[config.mk]
export PLATFORM = ihp-sg13g2
export DESIGN_NAME = cart_bus_sequencer_m
export DESIGN_NICKNAME = d
export VERILOG_FILES = /design/src/rtl/cart_bus_sequencer_m.sv
export SDC_FILE = /design/constraint.sdc
export NUM_CORES = 1
export LEC_CHECK = 0
export BUFFER_PORTS_ARGS = -buffer_cell sg13g2_buf_4
export CAP_MARGIN = 20
export CORE_MARGIN = 20
export CORE_UTILIZATION = 48
export CTS_CLUSTER_DIAMETER = 40
export DETAILED_ROUTE_END_ITERATION = 8
export PLACE_DENSITY = 0.86
export SLEW_MARGIN = 30
export SYNTH_ARGS = -nofsm -noshare
export SYNTH_HDL_FRONTEND = slang
export SYNTH_SLANG_ARGS = --single-unit
export TNS_END_PERCENT = 30
[constraint.sdc]
create_clock -name clk_4mhz -period 1.1 [get_ports clk_4mhz]
set_input_delay 0.22 -clock clk_4mhz [delete_from_list [all_inputs] [get_ports clk_4mhz]]
set_output_delay 0.22 -clock clk_4mhz [all_outputs]
set_load 0.01 [all_outputs]
[src/rtl/cart_bus_sequencer_m.sv]
// Game Boy cartridge bus sequencer: request/response front end to timed /RD, /WR, /CS cycles,
// power-up cartridge reset and PHI clock. Define CART_RD_CACHE_EN for a single-entry read cache.
module cart_bus_sequencer_m #(
   parameter int unsigned SETUP_CYC    = 1,
   parameter int unsigned STROBE_CYC   = 2,
   parameter int unsigned RECOVER_CYC  = 1,
   parameter int unsigned RST_HOLD_CYC = 16
) (
   input  logic        clk_4mhz,
   input  logic        rst,
   input  logic        req_valid,
   output logic        req_ready,
   input  logic        req_we,
   input  logic [15:0] req_addr,
   input  logic [7:0]  req_wdata,
   output logic        rsp_valid,
   output logic [7:0]  rsp_rdata,
   output logic        cart_clk,
   output logic        cart_n_rst,
   output logic        cart_n_cs,
   output logic        cart_n_rd,
   output logic        cart_n_wr,
   output logic [15:0] cart_addr,
   output logic [7:0]  cart_dout,
   output logic        cart_doe,
   input  logic [7:0]  cart_din
);

   typedef enum logic [2:0] {
      ST_RST_HOLD,
      ST_IDLE,
      ST_SETUP,
      ST_STROBE,
      ST_RECOVER
   } state_t;

   localparam logic [7:0] SETUP_LD   = 8'(SETUP_CYC - 1);
   localparam logic [7:0] STROBE_LD  = 8'(STROBE_CYC - 1);
   localparam logic [7:0] RECOVER_LD = 8'(RECOVER_CYC - 1);
   localparam logic [7:0] RST_LD     = 8'(RST_HOLD_CYC - 1);

   state_t      state_q, state_d;
   logic [7:0]  cnt_q, cnt_d;
   logic [1:0]  div_q, div_d;
   logic        we_q, we_d;
   logic        req_ready_q, req_ready_d;
   logic        rsp_valid_q, rsp_valid_d;
   logic [7:0]  rsp_rdata_q, rsp_rdata_d;
   logic        n_rst_q, n_rst_d;
   logic        n_cs_q, n_cs_d;
   logic        n_rd_q, n_rd_d;
   logic        n_wr_q, n_wr_d;
   logic [15:0] addr_q, addr_d;
   logic [7:0]  dout_q, dout_d;
   logic        doe_q, doe_d;

   logic        addr_ok;
   logic        addr_eram;

`ifdef CART_RD_CACHE_EN
   logic        cache_valid_q, cache_valid_d;
   logic [15:0] cache_addr_q, cache_addr_d;
   logic [7:0]  cache_data_q, cache_data_d;
`endif

   // ROM window 0x0000-0x7FFF and external RAM 0xA000-0xBFFF are the only mapped regions
   assign addr_eram = (req_addr[15:13] == 3'b101);
   assign addr_ok   = ~req_addr[15] | addr_eram;

   always_comb begin
      state_d     = state_q;
      cnt_d       = cnt_q;
      div_d       = div_q + 2'd1;
      we_d        = we_q;
      req_ready_d = req_ready_q;
      rsp_valid_d = 1'b0;
      rsp_rdata_d = rsp_rdata_q;
      n_rst_d     = n_rst_q;
      n_cs_d      = n_cs_q;
      n_rd_d      = n_rd_q;
      n_wr_d      = n_wr_q;
      addr_d      = addr_q;
      dout_d      = dout_q;
      doe_d       = doe_q;
`ifdef CART_RD_CACHE_EN
      cache_valid_d = cache_valid_q;
      cache_addr_d  = cache_addr_q;
      cache_data_d  = cache_data_q;
`endif

      case (state_q)
         ST_RST_HOLD: begin
            if (cnt_q == 8'd0) begin
               state_d     = ST_IDLE;
               n_rst_d     = 1'b1;
               req_ready_d = 1'b1;
            end else begin
               cnt_d = cnt_q - 8'd1;
            end
         end
         ST_IDLE: begin
            if (req_valid && req_ready_q) begin
               req_ready_d = 1'b0;
               we_d        = req_we;
`ifdef CART_RD_CACHE_EN
               if (req_we) cache_valid_d = 1'b0;
`endif
               // Decode errors and cache hits skip the bus and answer from RECOVER directly
               if (!addr_ok) begin
                  state_d     = ST_RECOVER;
                  cnt_d       = RECOVER_LD;
                  rsp_valid_d = 1'b1;
                  rsp_rdata_d = 8'hFF;
               end
`ifdef CART_RD_CACHE_EN
               else if (!req_we && cache_valid_q && (cache_addr_q == req_addr)) begin
                  state_d     = ST_RECOVER;
                  cnt_d       = RECOVER_LD;
                  rsp_valid_d = 1'b1;
                  rsp_rdata_d = cache_data_q;
               end
`endif
               else begin
                  state_d = ST_SETUP;
                  cnt_d   = SETUP_LD;
                  addr_d  = req_addr;
                  n_cs_d  = ~addr_eram;
                  doe_d   = req_we;
                  if (req_we) dout_d = req_wdata;
               end
            end
         end
         ST_SETUP: begin
            if (cnt_q == 8'd0) begin
               state_d = ST_STROBE;
               cnt_d   = STROBE_LD;
               if (we_q) n_wr_d = 1'b0;
               else      n_rd_d = 1'b0;
            end else begin
               cnt_d = cnt_q - 8'd1;
            end
         end
         ST_STROBE: begin
            if (cnt_q == 8'd0) begin
               state_d     = ST_RECOVER;
               cnt_d       = RECOVER_LD;
               n_rd_d      = 1'b1;
               n_wr_d      = 1'b1;
               n_cs_d      = 1'b1;
               rsp_valid_d = 1'b1;
               if (!we_q) begin
                  rsp_rdata_d = cart_din;
`ifdef CART_RD_CACHE_EN
                  cache_valid_d = 1'b1;
                  cache_addr_d  = addr_q;
                  cache_data_d  = cart_din;
`endif
               end
            end else begin
               cnt_d = cnt_q - 8'd1;
            end
         end
         ST_RECOVER: begin
            if (cnt_q == 8'd0) begin
               state_d     = ST_IDLE;
               doe_d       = 1'b0;
               req_ready_d = 1'b1;
            end else begin
               cnt_d = cnt_q - 8'd1;
            end
         end
         default: begin
            state_d = ST_RST_HOLD;
            cnt_d   = RST_LD;
         end
      endcase

      if (rst) begin
         state_d     = ST_RST_HOLD;
         cnt_d       = RST_LD;
         div_d       = '0;
         we_d        = 1'b0;
         req_ready_d = 1'b0;
         rsp_valid_d = 1'b0;
         rsp_rdata_d = '0;
         n_rst_d     = 1'b0;
         n_cs_d      = 1'b1;
         n_rd_d      = 1'b1;
         n_wr_d      = 1'b1;
         addr_d      = '0;
         dout_d      = '0;
         doe_d       = 1'b0;
`ifdef CART_RD_CACHE_EN
         cache_valid_d = 1'b0;
`endif
      end
   end

   always_ff @(posedge clk_4mhz) begin
      state_q     <= state_d;
      cnt_q       <= cnt_d;
      div_q       <= div_d;
      we_q        <= we_d;
      req_ready_q <= req_ready_d;
      rsp_valid_q <= rsp_valid_d;
      rsp_rdata_q <= rsp_rdata_d;
      n_rst_q     <= n_rst_d;
      n_cs_q      <= n_cs_d;
      n_rd_q      <= n_rd_d;
      n_wr_q      <= n_wr_d;
      addr_q      <= addr_d;
      dout_q      <= dout_d;
      doe_q       <= doe_d;
`ifdef CART_RD_CACHE_EN
      cache_valid_q <= cache_valid_d;
      cache_addr_q  <= cache_addr_d;
      cache_data_q  <= cache_data_d;
`endif
   end

   assign req_ready  = req_ready_q;
   assign rsp_valid  = rsp_valid_q;
   assign rsp_rdata  = rsp_rdata_q;
   assign cart_clk   = div_q[1];
   assign cart_n_rst = n_rst_q;
   assign cart_n_cs  = n_cs_q;
   assign cart_n_rd  = n_rd_q;
   assign cart_n_wr  = n_wr_q;
   assign cart_addr  = addr_q;
   assign cart_dout  = dout_q;
   assign cart_doe   = doe_q;

endmodule
[ihp-sg13g2_excerpts/config.mk]
# Excerpt of ihp-sg13g2/config.mk
# A value set with ?= is a default, which the design's own settings replace.
export DONT_USE_CELLS += \
sg13g2_lgcp_1 \
sg13g2_sighold \
sg13g2_slgcp_1 \
sg13g2_dfrbp_2
export IO_PLACER_V ?= Metal2
export IO_PLACER_H ?= Metal3
export CORE_MARGIN ?= 17.5
export PLACE_DENSITY ?= 0.65
export MIN_ROUTING_LAYER    ?= Metal2
export MAX_ROUTING_LAYER    ?= Metal5
[ihp-sg13g2_excerpts/tech.lef]
# Excerpt of ihp-sg13g2/lef/sg13g2_tech.lef
LAYER Metal2
  TYPE ROUTING ;
  DIRECTION VERTICAL ;
  PITCH 0.48 ;
  WIDTH 0.20 ;
END Metal2
LAYER Metal3
  TYPE ROUTING ;
  DIRECTION HORIZONTAL ;
  PITCH 0.42 ;
  WIDTH 0.20 ;
END Metal3
LAYER Metal4
  TYPE ROUTING ;
  DIRECTION VERTICAL ;
  PITCH 0.48 ;
  WIDTH 0.20 ;
END Metal4
LAYER Metal5
  TYPE ROUTING ;
  DIRECTION HORIZONTAL ;
  PITCH 0.42 ;
  WIDTH 0.20 ;
END Metal5
# Excerpt of ihp-sg13g2/lef/sg13g2_stdcell.lef
SITE CoreSite
  CLASS CORE ;
  SIZE 0.48 BY 3.78 ;
END CoreSite
[ihp-sg13g2_excerpts/setRC.tcl]
# Excerpt of ihp-sg13g2/setRC.tcl
# kohm/um and pF/um, for estimates until the routed wires are extracted.
set_layer_rc -layer Metal2 -resistance 2.53519E-03 -capacitance 1.69121E-04
set_layer_rc -layer Metal3 -resistance 1.54329E-03 -capacitance 1.82832E-04
set_layer_rc -layer Metal4 -resistance 6.31424E-04 -capacitance 1.66454E-04
set_layer_rc -layer Metal5 -resistance 6.84051E-04 -capacitance 8.57431E-05
set_wire_rc -signal -resistance 2.07259E-03 -capacitance 1.73072E-04
set_wire_rc -clock -resistance 2.48603E-03 -capacitance 1.44812E-04
[ihp-sg13g2_excerpts/cells.lib]
/* Parts of the Liberty data used for synthesis and timing (excerpt, values as in the source). It
   holds, for a selection of cell families, the type with the most instances after synthesis of the
   first run. Some cells of the worst setup path after layout of the first run are included. Delay
   tables are given for some arcs of that path, cut to the rows and columns near its slews and
   loads. The other tables are samples, cut to their first index points. Everything else is left
   out. */
/* ihp-sg13g2/lib/sg13g2_stdcell_typ_1p20V_25C.lib */
library (sg13g2_stdcell_typ_1p20V_25C) {
  delay_model : table_lookup;
  capacitive_load_unit (1,pf);
  leakage_power_unit : "1pW";
  time_unit : "1ns";
  voltage_unit : "1V";
  nom_temperature : 25;
  nom_voltage : 1.2;
  operating_conditions (sg13g2_stdcell_typ_1p20V_25C) {
    process : 1;
    temperature : 25;
    voltage : 1.2;
  }
  power_lut_template (POWER_7x7ds1) {
    variable_1 : input_transition_time;
    variable_2 : total_output_net_capacitance;
  }
  lu_table_template (TIMING_DELAY_7x7ds1) {
    variable_1 : input_net_transition;
    variable_2 : total_output_net_capacitance;
  }
  power_lut_template (passive_POWER_7x1ds1) {
    variable_1 : input_transition_time;
  }
  cell (sg13g2_a21oi_1) {
    area : 9.072;
    cell_leakage_power : 114.477;
    pin (Y) {
      direction : "output";
      function : "!((A1*A2)+B1)";
      internal_power () {
        related_pin : "B1";
        rise_power (POWER_7x7ds1) {
          index_1 ("0.0186, 0.0966");
          index_2 ("0.001, 0.0234");
          values ( \
            "0.00220478, 0.00264468", \
            "0.00214634, 0.00240001" \
          );
        }
      }
    }
    pin (A1) {
      direction : "input";
      capacitance : 0.00301392;
    }
    pin (A2) {
      direction : "input";
      capacitance : 0.00304949;
    }
    pin (B1) {
      direction : "input";
      capacitance : 0.00287829;
    }
  }
  cell (sg13g2_a21oi_2) {
    area : 14.5152;
    pin (Y) {
      direction : "output";
      function : "!((A1*A2)+B1)";
      timing () {
        related_pin : "A2";
        timing_sense : negative_unate;
        timing_type : combinational;
        cell_fall (TIMING_DELAY_7x7ds1) {
          index_1 ("0.0186, 0.0966");
          index_2 ("0.001, 0.0468");
          values ( \
            "0.0407251, 0.137925", \
            "0.0687005, 0.175312" \
          );
        }
      }
    }
    pin (A1) {
      direction : "input";
      capacitance : 0.00581304;
    }
    pin (A2) {
      direction : "input";
      capacitance : 0.00608028;
    }
    pin (B1) {
      direction : "input";
      capacitance : 0.00564011;
    }
  }
  cell (sg13g2_buf_8) {
    area : 23.5872;
    pin (X) {
      direction : "output";
      function : "A";
      timing () {
        related_pin : "A";
        timing_sense : positive_unate;
        timing_type : combinational;
        cell_rise (TIMING_DELAY_7x7ds1) {
          index_1 ("0.0186, 0.0966");
          index_2 ("0.001, 0.1872");
          values ( \
            "0.0558704, 0.128711", \
            "0.0936785, 0.167695" \
          );
        }
      }
    }
    pin (A) {
      direction : "input";
      capacitance : 0.00856578;
    }
  }
  cell (sg13g2_dfrbpq_1) {
    area : 48.9888;
    cell_leakage_power : 510.516;
    pin (Q) {
      direction : "output";
      function : "IQ";
    }
    pin (CLK) {
      direction : "input";
      capacitance : 0.00276968;
      internal_power () {
        rise_power (passive_POWER_7x1ds1) {
          index_1 ("0.0186, 0.0966, 0.174");
          values ( \
            "0.0110468, 0.0106605, 0.0106869" \
          );
        }
      }
    }
    pin (D) {
      direction : "input";
      capacitance : 0.00141962;
    }
    pin (RESET_B) {
      direction : "input";
      capacitance : 0.00508666;
    }
    ff (IQ,IQN) {
      clear : "RESET_B'";
      clocked_on : "CLK";
      next_state : "D";
    }
  }
  cell (sg13g2_dfrbpq_2) {
    area : 50.8032;
    pin (Q) {
      direction : "output";
      function : "IQ";
      timing () {
        related_pin : "CLK";
        timing_sense : non_unate;
        timing_type : rising_edge;
        cell_fall (TIMING_DELAY_7x7ds1) {
          index_1 ("0.0186, 0.0966");
          index_2 ("0.001, 0.0468, 0.078");
          values ( \
            "0.166796, 0.229169, 0.264228", \
            "0.204373, 0.266674, 0.301771" \
          );
        }
      }
    }
    pin (CLK) {
      direction : "input";
      capacitance : 0.00277906;
    }
    pin (D) {
      direction : "input";
      capacitance : 0.00142328;
    }
    pin (RESET_B) {
      direction : "input";
      capacitance : 0.00513072;
    }
    ff (IQ,IQN) {
      clear : "RESET_B'";
      clocked_on : "CLK";
      next_state : "D";
    }
  }
  cell (sg13g2_nand2_1) {
    area : 7.2576;
    cell_leakage_power : 81.2456;
    pin (Y) {
      direction : "output";
      function : "!(A*B)";
    }
    pin (A) {
      direction : "input";
      capacitance : 0.00288593;
    }
    pin (B) {
      direction : "input";
      capacitance : 0.00297812;
    }
  }
  cell (sg13g2_nand2b_1) {
    area : 9.072;
    pin (Y) {
      direction : "output";
      function : "!(!A_N*B)";
      timing () {
        related_pin : "A_N";
        timing_sense : positive_unate;
        timing_type : combinational;
        cell_rise (TIMING_DELAY_7x7ds1) {
          index_1 ("0.0186, 0.0966, 0.174");
          index_2 ("0.001, 0.0234");
          values ( \
            "0.0520899, 0.117563", \
            "0.0854411, 0.151485", \
            "0.106475, 0.173123" \
          );
        }
      }
    }
    pin (A_N) {
      direction : "input";
      capacitance : 0.00224218;
    }
    pin (B) {
      direction : "input";
      capacitance : 0.00302537;
    }
  }
  cell (sg13g2_nor4_2) {
    area : 21.7728;
    pin (Y) {
      direction : "output";
      function : "!(A+B+C+D)";
      timing () {
        related_pin : "A";
        timing_sense : negative_unate;
        timing_type : combinational;
        cell_rise (TIMING_DELAY_7x7ds1) {
          index_1 ("0.0186, 0.0966");
          index_2 ("0.001, 0.0468, 0.078");
          values ( \
            "0.111204, 0.386114, 0.570494", \
            "0.13666, 0.41212, 0.597162" \
          );
        }
      }
    }
    pin (A) {
      direction : "input";
      capacitance : 0.00575888;
    }
    pin (B) {
      direction : "input";
      capacitance : 0.00571716;
    }
    pin (C) {
      direction : "input";
      capacitance : 0.00567206;
    }
    pin (D) {
      direction : "input";
      capacitance : 0.00553397;
    }
  }
}
; ---- After elaboration in Yosys (flattened, before gate mapping)
; Index checks and enable logic that the tools add are counted.
[op_classes]
addsub = 2
n_eq_ne = 16
n_reduce_logical = 20
n_mux = 36
bitwise_logic = 3
[op_table]
columns = cell, n
row1 = $mux 8, 8
row2 = $pmux 8 s4, 1
row3 = $reduce_and 4->1, 6
row4 = $ne 2x2->1 const B, 10
row5 = $pmux 8 s2, 1
row6 = $mux 3, 5
row7 = $mux 1, 14
row8 = $pmux 1 s2, 6
row9 = $pmux 3 s4, 1
row10 = $logic_not 8->1, 1
row11 = $reduce_bool 2->1, 4
row12 = $sub 8x1->8 const B, 1
row13 = $eq 3x2->1 const B, 2
row14 = $eq 3x3->1 const B, 2
row15 = $reduce_and 2->1, 3
row16 = $reduce_and 3->1, 2
row17 = $reduce_and 5->1, 1
row18 = $eq 3x1->1 const B, 1
row19 = $logic_not 3->1, 1
row20 = $add 2x1->2 const B, 1
row21 = $ne 2x1->1 const B, 1
row22 = $not 1->1, 2
row23 = $reduce_or 2->1, 1
row24 = $logic_and 1x1->1, 1
row25 = $or 1x1->1, 1
[totals]
output_inout_bits = 40
inputBits = 36
elab_cells = 91
reg_bits = 53

; ---- Logic depth before layout (Yosys ltp)
; Gate-level depths: netlist of the first run.
[logic_depth]
word_depth = 5
depth_mapped = 9
depth_no_buf = 5

; ---- Worst setup path after synthesis of the first run
; No wires, ideal clock.
[synth_path]
path_type = reg-to-reg
start = register cnt_q[1]
end = register rsp_rdata_q[5] (netlist: rsp_rdata[5])
slack_ns = -0.068
setup_ns = 0.130
synth_period_minus_slack_ns = 1.168
arrival_ns = 1.038
required_time_ns = 0.970
path_stages_with_launch = 8
path_buffers = 2
cell_sequence = dfrbpq_1 > nor4_2 > nand2_2 > a221oi_1 > buf_2 > buf_8 > nand2b_1 > a21oi_2
[synth_via]
elab_chain_cells = 3
[synth_lines]
columns = element, line_no
row1 = from (decl), 43  ; logic [7:0] cnt_q, cnt_d;
row2 = from (signal assigned), 201  ; cnt_q <= cnt_d;
row3 = $logic_not 8->1, 144  ; if (cnt_q == 8'd0) begin
row4 = $ne 2x2->1 (no source line), n/a
row5 = $reduce_and 5->1 (no source line), n/a
row6 = to (signal assigned), 206  ; rsp_rdata_q <= rsp_rdata_d;
row7 = to (decl), 48  ; logic [7:0] rsp_rdata_q, rsp_rdata_d;
; No other way between the ends.
; A chain may end at the register's enable or synchronous reset.

; ---- Worst setup path after layout of the first run
[layout_path]
start = register cnt_q[0]
end = register rsp_rdata_q[1] (netlist: rsp_rdata[1])
; The elaborated chain is that of the path after synthesis.

; ---- Use of the excerpt's cells after synthesis of the first run
[synth_cell_usage]
columns = lib_cell, n, area_um2
row1 = dfrbpq_1, 53, 2596.4
row2 = nand2_1, 48, 348.4
row3 = a21oi_1, 41, 372.0
row4 = nand2b_1, 13, 117.9
row5 = a21oi_2, 8, 116.1
row6 = buf_8, 6, 141.5
row7 = nor4_2, 2, 43.5
row8 = other types (27), 116, 1083.2
row9 = total, 287, 4819.0

; ---- Slew, load and delay along the final worst setup path of the first run
; With extracted wires. A load is pins plus wire; the timer also models wire resistance, so a delay can differ from the table's value at that load.
[layout_launch]
path_type = reg-to-reg
launch_clock_arrival_ns = 0.2349
[layout_arcs]
columns = lib_cell, pins, edges, input_wire_delay_ns, in_slew_ns, fanout, load_pF, arc_delay_ns, out_arrival_ns
row1 = dfrbpq_2, CLK to Q, rise to fall, 0.0000, 0.0526, 2, 0.0119, 0.1980, 0.4329
row2 = nor4_2, A to Y, fall to rise, 0.0002, 0.0317, 2, 0.0123, 0.1832, 0.6163
row3 = nand2_2, B to Y, rise to fall, 0.0002, 0.1594, 2, 0.0085, 0.0891, 0.7056
row4 = a221oi_1, A1 to Y, fall to rise, 0.0001, 0.0600, 1, 0.0087, 0.1915, 0.8972
row5 = buf_2, A to X, rise to rise, 0.0001, 0.1724, 3, 0.0229, 0.1518, 1.0491
row6 = buf_8, A to X, rise to rise, 0.0002, 0.0604, 6, 0.0259, 0.0859, 1.1352
row7 = nand2b_1, A_N to Y, rise to rise, 0.0003, 0.0276, 1, 0.0094, 0.0805, 1.2160
row8 = a21oi_2, A2 to Y, rise to fall, 0.0001, 0.0537, 1, 0.0040, 0.0600, 1.2762
[layout_capture]
arrival_ns = 1.2762
required_time_ns = 1.2172
slack_ns = -0.0590

==> impl_metrics.tcl, run 1 <==
set metrics [dict create \
    status "complete, but fails checks" \
    violations "setup timing" \
    startpoint_type "register" \
    startpoint "cnt_q[0]" \
    die_h_um 140 \
    maxCapViolations 0 \
    final_hold_viol_count 0 \
    setup_violations 12 \
    vias 2523 \
    ys_ff_latch 53 \
    end_kind "register" \
    worst-path-stages 7 \
    ant_nets 0 \
    drc 0 \
    cp_cell_sequence "nor4_2 -> nand2_2 -> a221oi_1 -> buf_2 -> buf_8 -> nand2b_1 -> a21oi_2" \
    start_util_pct 51.1 \
    r2r_cells 7 \
    clock-sinks 53 \
    cts_max_path_buffers 2 \
    design_area_um2 6780 \
    grt_pass1_vias 2546 \
    place_area_um2 6540 \
    slew_headroom_pct 93.0 \
    yosysWarnings 1 \
    gp_congestion 0.514 \
    cts_buffers 9 \
    num_antenna_cells 0 \
    area_delta_synth_final_pct 40.8 \
    routedWlPerCell_um 22.6 \
    fmax_mhz 863 \
    grt_max_degree 9 \
    critPathMaxStageDelay_ns 0.20 \
    placed_cells 453 \
    tightest_slew_ns 0.175 \
    r2r_start "cnt_q[0]" \
    hold_buffers 0 \
    coreArea_um2 9430 \
    dp_hpwl_um 8630 \
    synthCells 287 \
    multi_input_area_um2 1940 \
    die_w_um 140 \
    worst-path-buf-inv 2 \
    arrival_ns 1.28 \
    dieArea_um2 19700 \
    synth_top_flop_cell "dfrbpq_1" \
    nets 505 \
    routed_via_density 5.32 \
    maxSlewViolCount 0 \
    routed_wl_um 10700 \
    synth_area_leader_cell "dfrbpq_1" \
    drive_gt1_share_pct 26.8 \
    cp_max_fo 6 \
    finClkSkew_ns 0.00653 \
    synthesis.area_um2 4820 \
    syn_area_per_cell_um2 16.8 \
    setup_slack_ns -0.0590 \
    drt_iter0_drc 125 \
    vdd_drop_max_uv 6810 \
    tns_ns -0.497 \
    timing.final.crit_period_ns 1.16 \
    firstDrtPassIters 4 \
    grt_pass1_wl_um 16300 \
    powerDensity_nw_per_um2 520 \
    worstSetupPathType "register to register" \
    root_buffer "buf_4" \
    min_path_cells 2 \
    final_cell_mix "buf_4 (87), tiehi (53), buf_1 (50)" \
    drv_fanout 0 \
    ys_seq_area_share_pct 53.9 \
    stdcell_count 474 \
    grt_usage_pct 7.51 \
    fillers 460 \
    regArea_um2 2610 \
    slowest_stage "dfrbpq_2" \
    ys_types 34 \
    io_buffer_count 75 \
    clk_pin_slew_worst_paths_ns 0.05 \
    yosys.area.top_type_share_pct 53.9 \
    hold_slack_ns 0.142 \
    min-delay-start "rst" \
    gr-total-overflow 0 \
    cts_tree "done" \
    pin_count 76 \
    p_leak_nw 209 \
    taps 0 \
    htreeDepth 3 \
    final_core_util_pct 71.9 \
    path_delay_family "simple AND/OR/NAND/NOR gates" \
    post-route-period-util_pct 105 \
    hp-class "input port to register" \
    required_ns 1.22 \
    placementRows 25 \
    clk_latency_ns 0.24 \
    layout_commonest_cell "buf_4" \
    rsz0062_at_grt "yes" \
    synth_area_leaders "dfrbpq_1 (54%), a21oi_1 (7.7%), nand2_1 (7.2%)" \
    grt_antenna_before_repair 0 \
]
[cells in the mapped netlist (all sizes together) (3+ instances only)]
cell and instances:
a21o 3, a21oi 49, a221oi 3, and2 4
buf 17, dfrbpq 53, inv 9, nand2 50
nand2b 13, nand3 15, nor2 18, nor2b 4
nor3 8, nor4 4, o21ai 23, or3 3
[power breakdown]
group	switching [mW]	internal, mW
registers	0.00689	2.58
logic	0.0780	0.0827
clock network	0.429	0.351
[path summary, 6_finish.rpt]
path         slack, ns      endpoint
min reg2reg       0.27      div_q[0]
max              -0.06  rsp_rdata[1]
min               0.14      cart_doe
max reg2reg      -0.06  rsp_rdata[1]
[repair_timing]
item | in CTS | in global routing
setup buffers | 5 | 0
gates resized for setup | 5 | 7
endpoints found under the setup margin | 11 | 29
hold endpoints to repair | 0 | 0
pin swaps | 8 | 2
[cells by family after synthesis]
group	count (synthesis)	synth area share, %
buffers and inverters	27	6.17
xor gates and xnor gates	1	0.301
other	1	0.151
and+or+nand+nor	126	23.0
DFF	53	53.9
muxes	1	0.377
AOI/OAI and AO/OA	78	16.2
[per-stage QoR]
step	total power, mW	setup slack (ns)
final	3.53	-0.0590
after global routing	3.63	-0.163
after CTS	3.55	-0.0902
after detailed placement	2.78	-0.131
after global placement	2.78	-0.105
after floorplan	2.69	-0.0482
[state kept, by name, indices dropped and copies added (netlist names)]
register / count
cart_addr: 16
rsp_valid: 1
cart_n_rd: 1
rsp_rdata: 8
cart_doe: 1
cnt_q: 8
div_q: 2
cart_dout: 8
cart_n_wr: 1
cart_n_rst: 1
req_ready: 1
cart_n_cs: 1
state_q: 3
we_q: 1
[area by class of cell]
| cell class | count | area share [%] |
|---|---|---|
| Sequential cell | 53 | 38.4 |
| Multi-Input combinational cell | 206 | 28.6 |
| Timing Repair Buffer | 137 | 24.0 |
| Tie cell | 53 | 5.67 |
| Clock buffer | 13 | 2.35 |
| Inverter | 9 | 0.749 |
| Clock inverter | 3 | 0.241 |
[routing by layer]
metal	routed length [um]	track usage [%]
Metal4	440	0
Metal3	4230	10.5
Metal5	0	0
Metal2	6020	20.9
No activity file was read; power rests on OpenSTA's default activity.
==> inputs of run 2 (changes only) <==
- CORE_UTILIZATION: 48 -> 45
- PLACE_DENSITY: 0.86 -> 0.82
==> run 2 against run 1 <==
Compared with the run above:
- global-route usage shrank 0.39 points
- first-iteration DRC count increased by 11%
- non-clock buffer count down 1
- sequential power hardly changed
- critical endpoint is now rsp_rdata[3]
- utilization down 4.8 points
- the run still ends with setup timing unresolved
- critical path depth stayed put
- register-to-register slack got worse by 0.05 ns
- routed wire length is 0.21% lower
- power increased by 0.27%
- fmax down 4.2%
==> impl_metrics.tcl, run 2 (synthesized netlist as in run 1, its figures left out) <==
set metrics [dict create \
    post-route-period-util_pct 110 \
    powerDensity_nw_per_um2 520 \
    setup_violations 12 \
    arrival_ns 1.32 \
    r2r_start "cnt_q[2]" \
    worst-path-buf-inv 2 \
    nets 504 \
    grt_antenna_before_repair 0 \
    hold_buffers 0 \
    fmax_mhz 826 \
    worstSetupPathType "register to register" \
    drive_gt1_share_pct 29.2 \
    vias 2520 \
    violations "setup timing" \
    die_w_um 143 \
    timing.final.crit_period_ns 1.21 \
    required_ns 1.21 \
    io_buffer_count 75 \
    rrSetupSlack_ns -0.11 \
    start_util_pct 47.5 \
    routedWlPerCell_um 22.6 \
    startpoint_type "register" \
    die_h_um 143 \
    startpoint "cnt_q[2]" \
    gp_congestion 0.521 \
    clk_latency_ns 0.24 \
    placementRows 26 \
    ant_nets 0 \
    critPathMostFrequentCell "buf_2" \
    drv_fanout 0 \
    slew_headroom_pct 91.8 \
    timing.rr.end "rsp_rdata[3]" \
    clk_pin_slew_worst_paths_ns 0.05 \
    cts_max_path_buffers 2 \
    drt_iter0_drc 139 \
    area_delta_synth_final_pct 41.2 \
    maxCapViolations 0 \
    maxSlewViolCount 0 \
    cp_cell_sequence "nor4_2 -> nand2_2 -> a221oi_1 -> buf_2 -> buf_2 -> o21ai_1 -> a21oi_2" \
    htreeDepth 3 \
    routed_via_density 5.33 \
    gr-total-overflow 0 \
    cts_tree "done" \
    routed_wl_um 10700 \
    drc 0 \
    largest_reg_flops 16 \
    design_area_um2 6800 \
    coreArea_um2 10100 \
    worstSetupEndpoint "rsp_rdata[3]" \
    hp-class "input port to register" \
    worst-path-stages 7 \
    place_area_um2 6500 \
    final_hold_viol_count 0 \
    dp_hpwl_um 8600 \
    cts_buffers 9 \
    dieArea_um2 20600 \
    vdd_drop_max_uv 6880 \
    grt_max_degree 9 \
    layout_commonest_cell "buf_4" \
    grt_usage_pct 7.12 \
    r2r_cells 7 \
    grt_pass1_wl_um 16200 \
    pin_count 76 \
    tightest_slew_ns 0.206 \
    taps 0 \
    grt_pass1_vias 2604 \
    final_core_util_pct 67.1 \
    clock-sinks 53 \
    setup_slack_ns -0.110 \
    end_kind "register" \
    status "complete, but fails checks" \
    rsz0062_at_grt "yes" \
    p_leak_nw 244 \
    final_cell_mix "buf_4 (88), tiehi (53), nand2_1 (46), dfrbpq_1 (46), buf_1 (45)" \
    root_buffer "buf_4" \
    firstDrtPassIters 4 \
    critPathMaxStageDelay_ns 0.22 \
    slowest_stage "a221oi_1" \
    num_antenna_cells 0 \
    cp_max_fo 4 \
    path_delay_family "compound AO/OA/AOI/OAI gates" \
    finClkSkew_ns 0.00537 \
]
run 2: cell types whose count changed in the layout (fill, tap and decap cells not counted), sizes merged:
cell and change:
buf -1
run 2: repair_timing:
action / in CTS / in global routing
setup endpoints to repair: 11 / 39
gates cloned: 0 / 0
pin swaps: 10 / 10
setup buffers: 3 / 4
gates resized for setup: 8 / 18
run 2: how the worst min path moves through the flow:
stage                      from            to  slack, ns  depth (start not counted)
finish                      rst    state_q[2]       0.15                          2
detailed placement     div_q[0]      div_q[0]       0.25                          1
CTS                 req_addr[5]  cart_addr[5]       0.14                          3
global route                rst    state_q[2]       0.13                          2
global placement       div_q[0]      div_q[0]       0.25                          1
floorplan              div_q[0]      div_q[0]       0.24                          1
run 2: worst register-to-register path, stage by stage (launching register included):
cell and delay (ns):
dfrbpq_2 0.20, nor4_2 0.19, nand2_2 0.08, a221oi_1 0.22, buf_2 0.16, buf_2 0.09
o21ai_1 0.07, a21oi_2 0.07
run 2: through the flow:
stage	hold WS, ns	instances	total power, mW	setup WS (ns)	TNS, ns
3_5_place_dp	0.253	451	2.78	-0.133	-2.36
5_1_grt	0.131	473	3.63	-0.208	-2.35
3_3_place_gp	0.248	451	2.78	-0.0876	-1.12
2_1_floorplan	0.238	339	2.69	-0.0482	-0.714
4_1_cts	0.142	470	3.55	-0.111	-0.827
6_report	0.149	473	3.54	-0.110	-0.943
run 2: where the power goes:
| group | switching, mW | internal, mW |
|---|---|---|
| combinational | 0.0812 | 0.0855 |
| clock | 0.434 | 0.351 |
| sequential | 0.00646 | 2.58 |
run 2: cell type report:
class	count	area [um^2]
Clock buffer	13	160
Clock inverter	3	16.3
Inverter	9	50.8
Timing Repair Buffer	136	1620
Sequential cell	53	2610
Multi-Input combinational cell	206	1960
Fill cell	538	3340
Tie cell	53	385
run 2: layer usage:
metal / up-vias / part of all wire [%] / routed length (um) / track usage [%]
Metal1: 1334 / - / - / -
Metal2: 1132 / 57 / 6130 / 19.1
Metal3: 54 / 40 / 4270 / 10.3
Metal4: 0 / 2.5 / 272 / 0.184
Metal5: - / 0 / 0 / 0
==> inputs of run 3 (changes only) <==
- CELL_PAD_IN_SITES_DETAIL_PLACEMENT: unset -> 0
- CELL_PAD_IN_SITES_GLOBAL_PLACEMENT: unset -> 2
- CORE_UTILIZATION: 45 -> 31
- PLACE_DENSITY: 0.82 -> 0.86
==> run 3 against run 2 <==
Compared with the run above:
- the flow still finishes with violations (setup timing)
- fmax rose by 0.81%
- clock skew up 0.0026 ns
- critical path depth is the same
- power decreased by 1.2%
- worst setup slack gained 0.0097 ns
- non-clock buffer count grew 12
- sequential cell count unchanged
- sequential power barely moved
- global-route usage is 1.6 points lower
- clock power shrank 6.8%
- clock-buffer cell count fell by 4
- combinational power increased by 5%
==> impl_metrics.tcl, run 3 (synthesized netlist as in run 1, its figures left out) <==
set metrics [dict create \
    drv_fanout 0 \
    sw_frac_of_total_pct 14.5 \
    vias 2414 \
    powerDensity_nw_per_um2 500 \
    p_comb_share_pct 5.0 \
    seqPwrFrac_pct 74.1 \
    path_delay_family "compound AO/OA/AOI/OAI gates" \
    timing.final.crit_period_ns 1.20 \
    regArea_um2 2610 \
    gp_congestion 0.522 \
    cts_buffers 9 \
    worst-path-buf-inv 2 \
    cp_max_fo 8 \
    rrSetupSlack_ns -0.10 \
    placementRows 32 \
    die_h_um 165 \
    end_kind "register" \
    min_path_cells 2 \
    worstSetupPathType "register to register" \
    timing.rr.end "rsp_rdata[5]" \
    drc 0 \
    wl_metal2_um 6410 \
    grt_max_degree 9 \
    dr_wl_metal4_um 31 \
    dieArea_um2 27100 \
    nets 516 \
    p_clk_share_pct 20.9 \
    firstDrtPassIters 4 \
    startpoint_type "register" \
    violations "setup timing" \
    tightest_slew_ns 0.246 \
    multi_input_area_um2 2000 \
    internal_power_mw 2.99 \
    die_w_um 165 \
    min-delay-start "rst" \
    design_area_um2 6990 \
    start_util_pct 32.0 \
    status "complete, but fails checks" \
    rsz0062_at_grt "yes" \
    ant_nets 0 \
    grt_usage_pct 5.53 \
    pin_count 76 \
    final_cell_mix "buf_4 (89), tiehi (53), nand2_1 (46), buf_1 (46), dfrbpq_1 (44)" \
    grt_pass1_vias 2634 \
    hold_end "state_q[1]" \
    root_buffer "buf_4" \
    slew_headroom_pct 90.2 \
    clk_latency_ns 0.24 \
    fmax_mhz 833 \
    cts_max_path_buffers 2 \
    num_antenna_cells 0 \
    maxSlewViolCount 0 \
    dp_hpwl_um 8690 \
    layout_commonest_cell "buf_4" \
    post-route-period-util_pct 109 \
    r2r_start "cnt_q[0]" \
    vdd_drop_max_uv 10900 \
    clock-sinks 53 \
    clk_pin_slew_worst_paths_ns 0.05 \
    p_leak_nw 542 \
    area_delta_synth_final_pct 45.1 \
    routed_wl_um 10900 \
    grt_pass1_wl_um 16700 \
    grt_antenna_before_repair 0 \
    power.total_mw 3.50 \
    slowest_stage "dfrbpq_2" \
    hp-class "input port to register" \
    cts_tree "done" \
    fillers 919 \
    cp_cell_sequence "nor4_2 -> nand2_2 -> a221oi_1 -> buf_2 -> buf_8 -> o21ai_1 -> a21oi_2" \
    final_hold_viol_count 0 \
    gr-total-overflow 0 \
    largest_reg_flops 16 \
    io_buffer_count 75 \
    r2r_cells 7 \
    routed_via_density 5.02 \
    arrival_ns 1.31 \
    drt_iter0_drc 75 \
    wl_metal3_um 4410 \
    finClkSkew_ns 0.00793 \
    maxCapViolations 0 \
    place_area_um2 6650 \
    critPathMaxStageDelay_ns 0.20 \
    switchingPower_uw 508 \
    coreArea_um2 15000 \
    setup_violations 14 \
    routedWlPerCell_um 22.6 \
    required_ns 1.20 \
    taps 0 \
    hold_buffers 0 \
    setup_slack_ns -0.101 \
    htreeDepth 3 \
    drive_gt1_share_pct 31.6 \
]
-- run 3: changes by cell type in the layout (fill, tap and decap cells not counted), moves of 2 or more --
| cell | before | now |
|---|---|---|
| buf_8 | 2 | 5 |
| a21oi_1 | 38 | 36 |
| a21oi_2 | 11 | 13 |
| buf_2 | 14 | 16 |
| dfrbpq_1 | 46 | 44 |
| dfrbpq_2 | 7 | 9 |
| nor3_1 | 6 | 4 |
| nor3_2 | 2 | 4 |
-- run 3: metrics by stage --
step	setup TNS [ns]	hold WS, ns	utilization [%]	setup slack [ns]	cells
final	-0.952	0.149	46.5	-0.101	481
after global routing	-2.48	0.120	46.5	-0.201	481
after CTS	-1.08	0.131	45.5	-0.139	478
after detailed placement	-2.30	0.257	44.2	-0.131	462
after global placement	-1.80	0.247	44.2	-0.124	462
after floorplan	-0.714	0.238	-	-0.0482	339
-- run 3: power groups by stage --
stage | Clock (mW) | Combinational, mW | Sequential (mW)
floorplan | 0 | 0.0641 | 2.63
global placement | 0 | 0.161 | 2.62
detailed placement | 0 | 0.161 | 2.62
CTS | 0.780 | 0.164 | 2.58
global route | 0.841 | 0.193 | 2.58
finish | 0.732 | 0.175 | 2.59
-- run 3: worst max-delay path by stage --
| stage | from | end | slack, ns | cells past startpoint |
|---|---|---|---|---|
| 2_1_floorplan | cnt_q[1] | rsp_rdata[5] | -0.05 | 7 |
| 3_3_place_gp | req_addr[14] | rsp_rdata[1] | -0.12 | 8 |
| 3_5_place_dp | req_addr[14] | rsp_rdata[5] | -0.13 | 8 |
| 4_1_cts | cnt_q[1] | rsp_rdata[5] | -0.14 | 7 |
| 5_1_grt | cnt_q[7] | rsp_rdata[5] | -0.20 | 7 |
| 6_report | cnt_q[0] | rsp_rdata[5] | -0.10 | 7 |
-- run 3: per-layer routing --
| layer | up-vias | part of all wire, % | GRT usage, % |
|---|---|---|---|
| Metal1 | 1357 | - | - |
| Metal2 | 1053 | 59 | 14.1 |
| Metal3 | 4 | 41 | 8.60 |
| Metal4 | 0 | 0.29 | 0 |
| Metal5 | - | 0 | 0 |
-- run 3: area by class of cell --
cell class / instances / share of cell area (%)
tie cells: 53 / 5.50
inverters: 9 / 0.726
clock inverters: 3 / 0.233
clock buffers: 9 / 1.87
repair buffers: 148 / 25.8
multi-input cells: 206 / 28.5
flip-flops and latches: 53 / 37.4
-- run 3: what timing repair did --
item	4_1_cts	5_1_grt
endpoints found under the setup margin	16	47
pin swaps	9	20
gates resized for setup	6	34
setup buffers	4	4
gates cloned	0	0
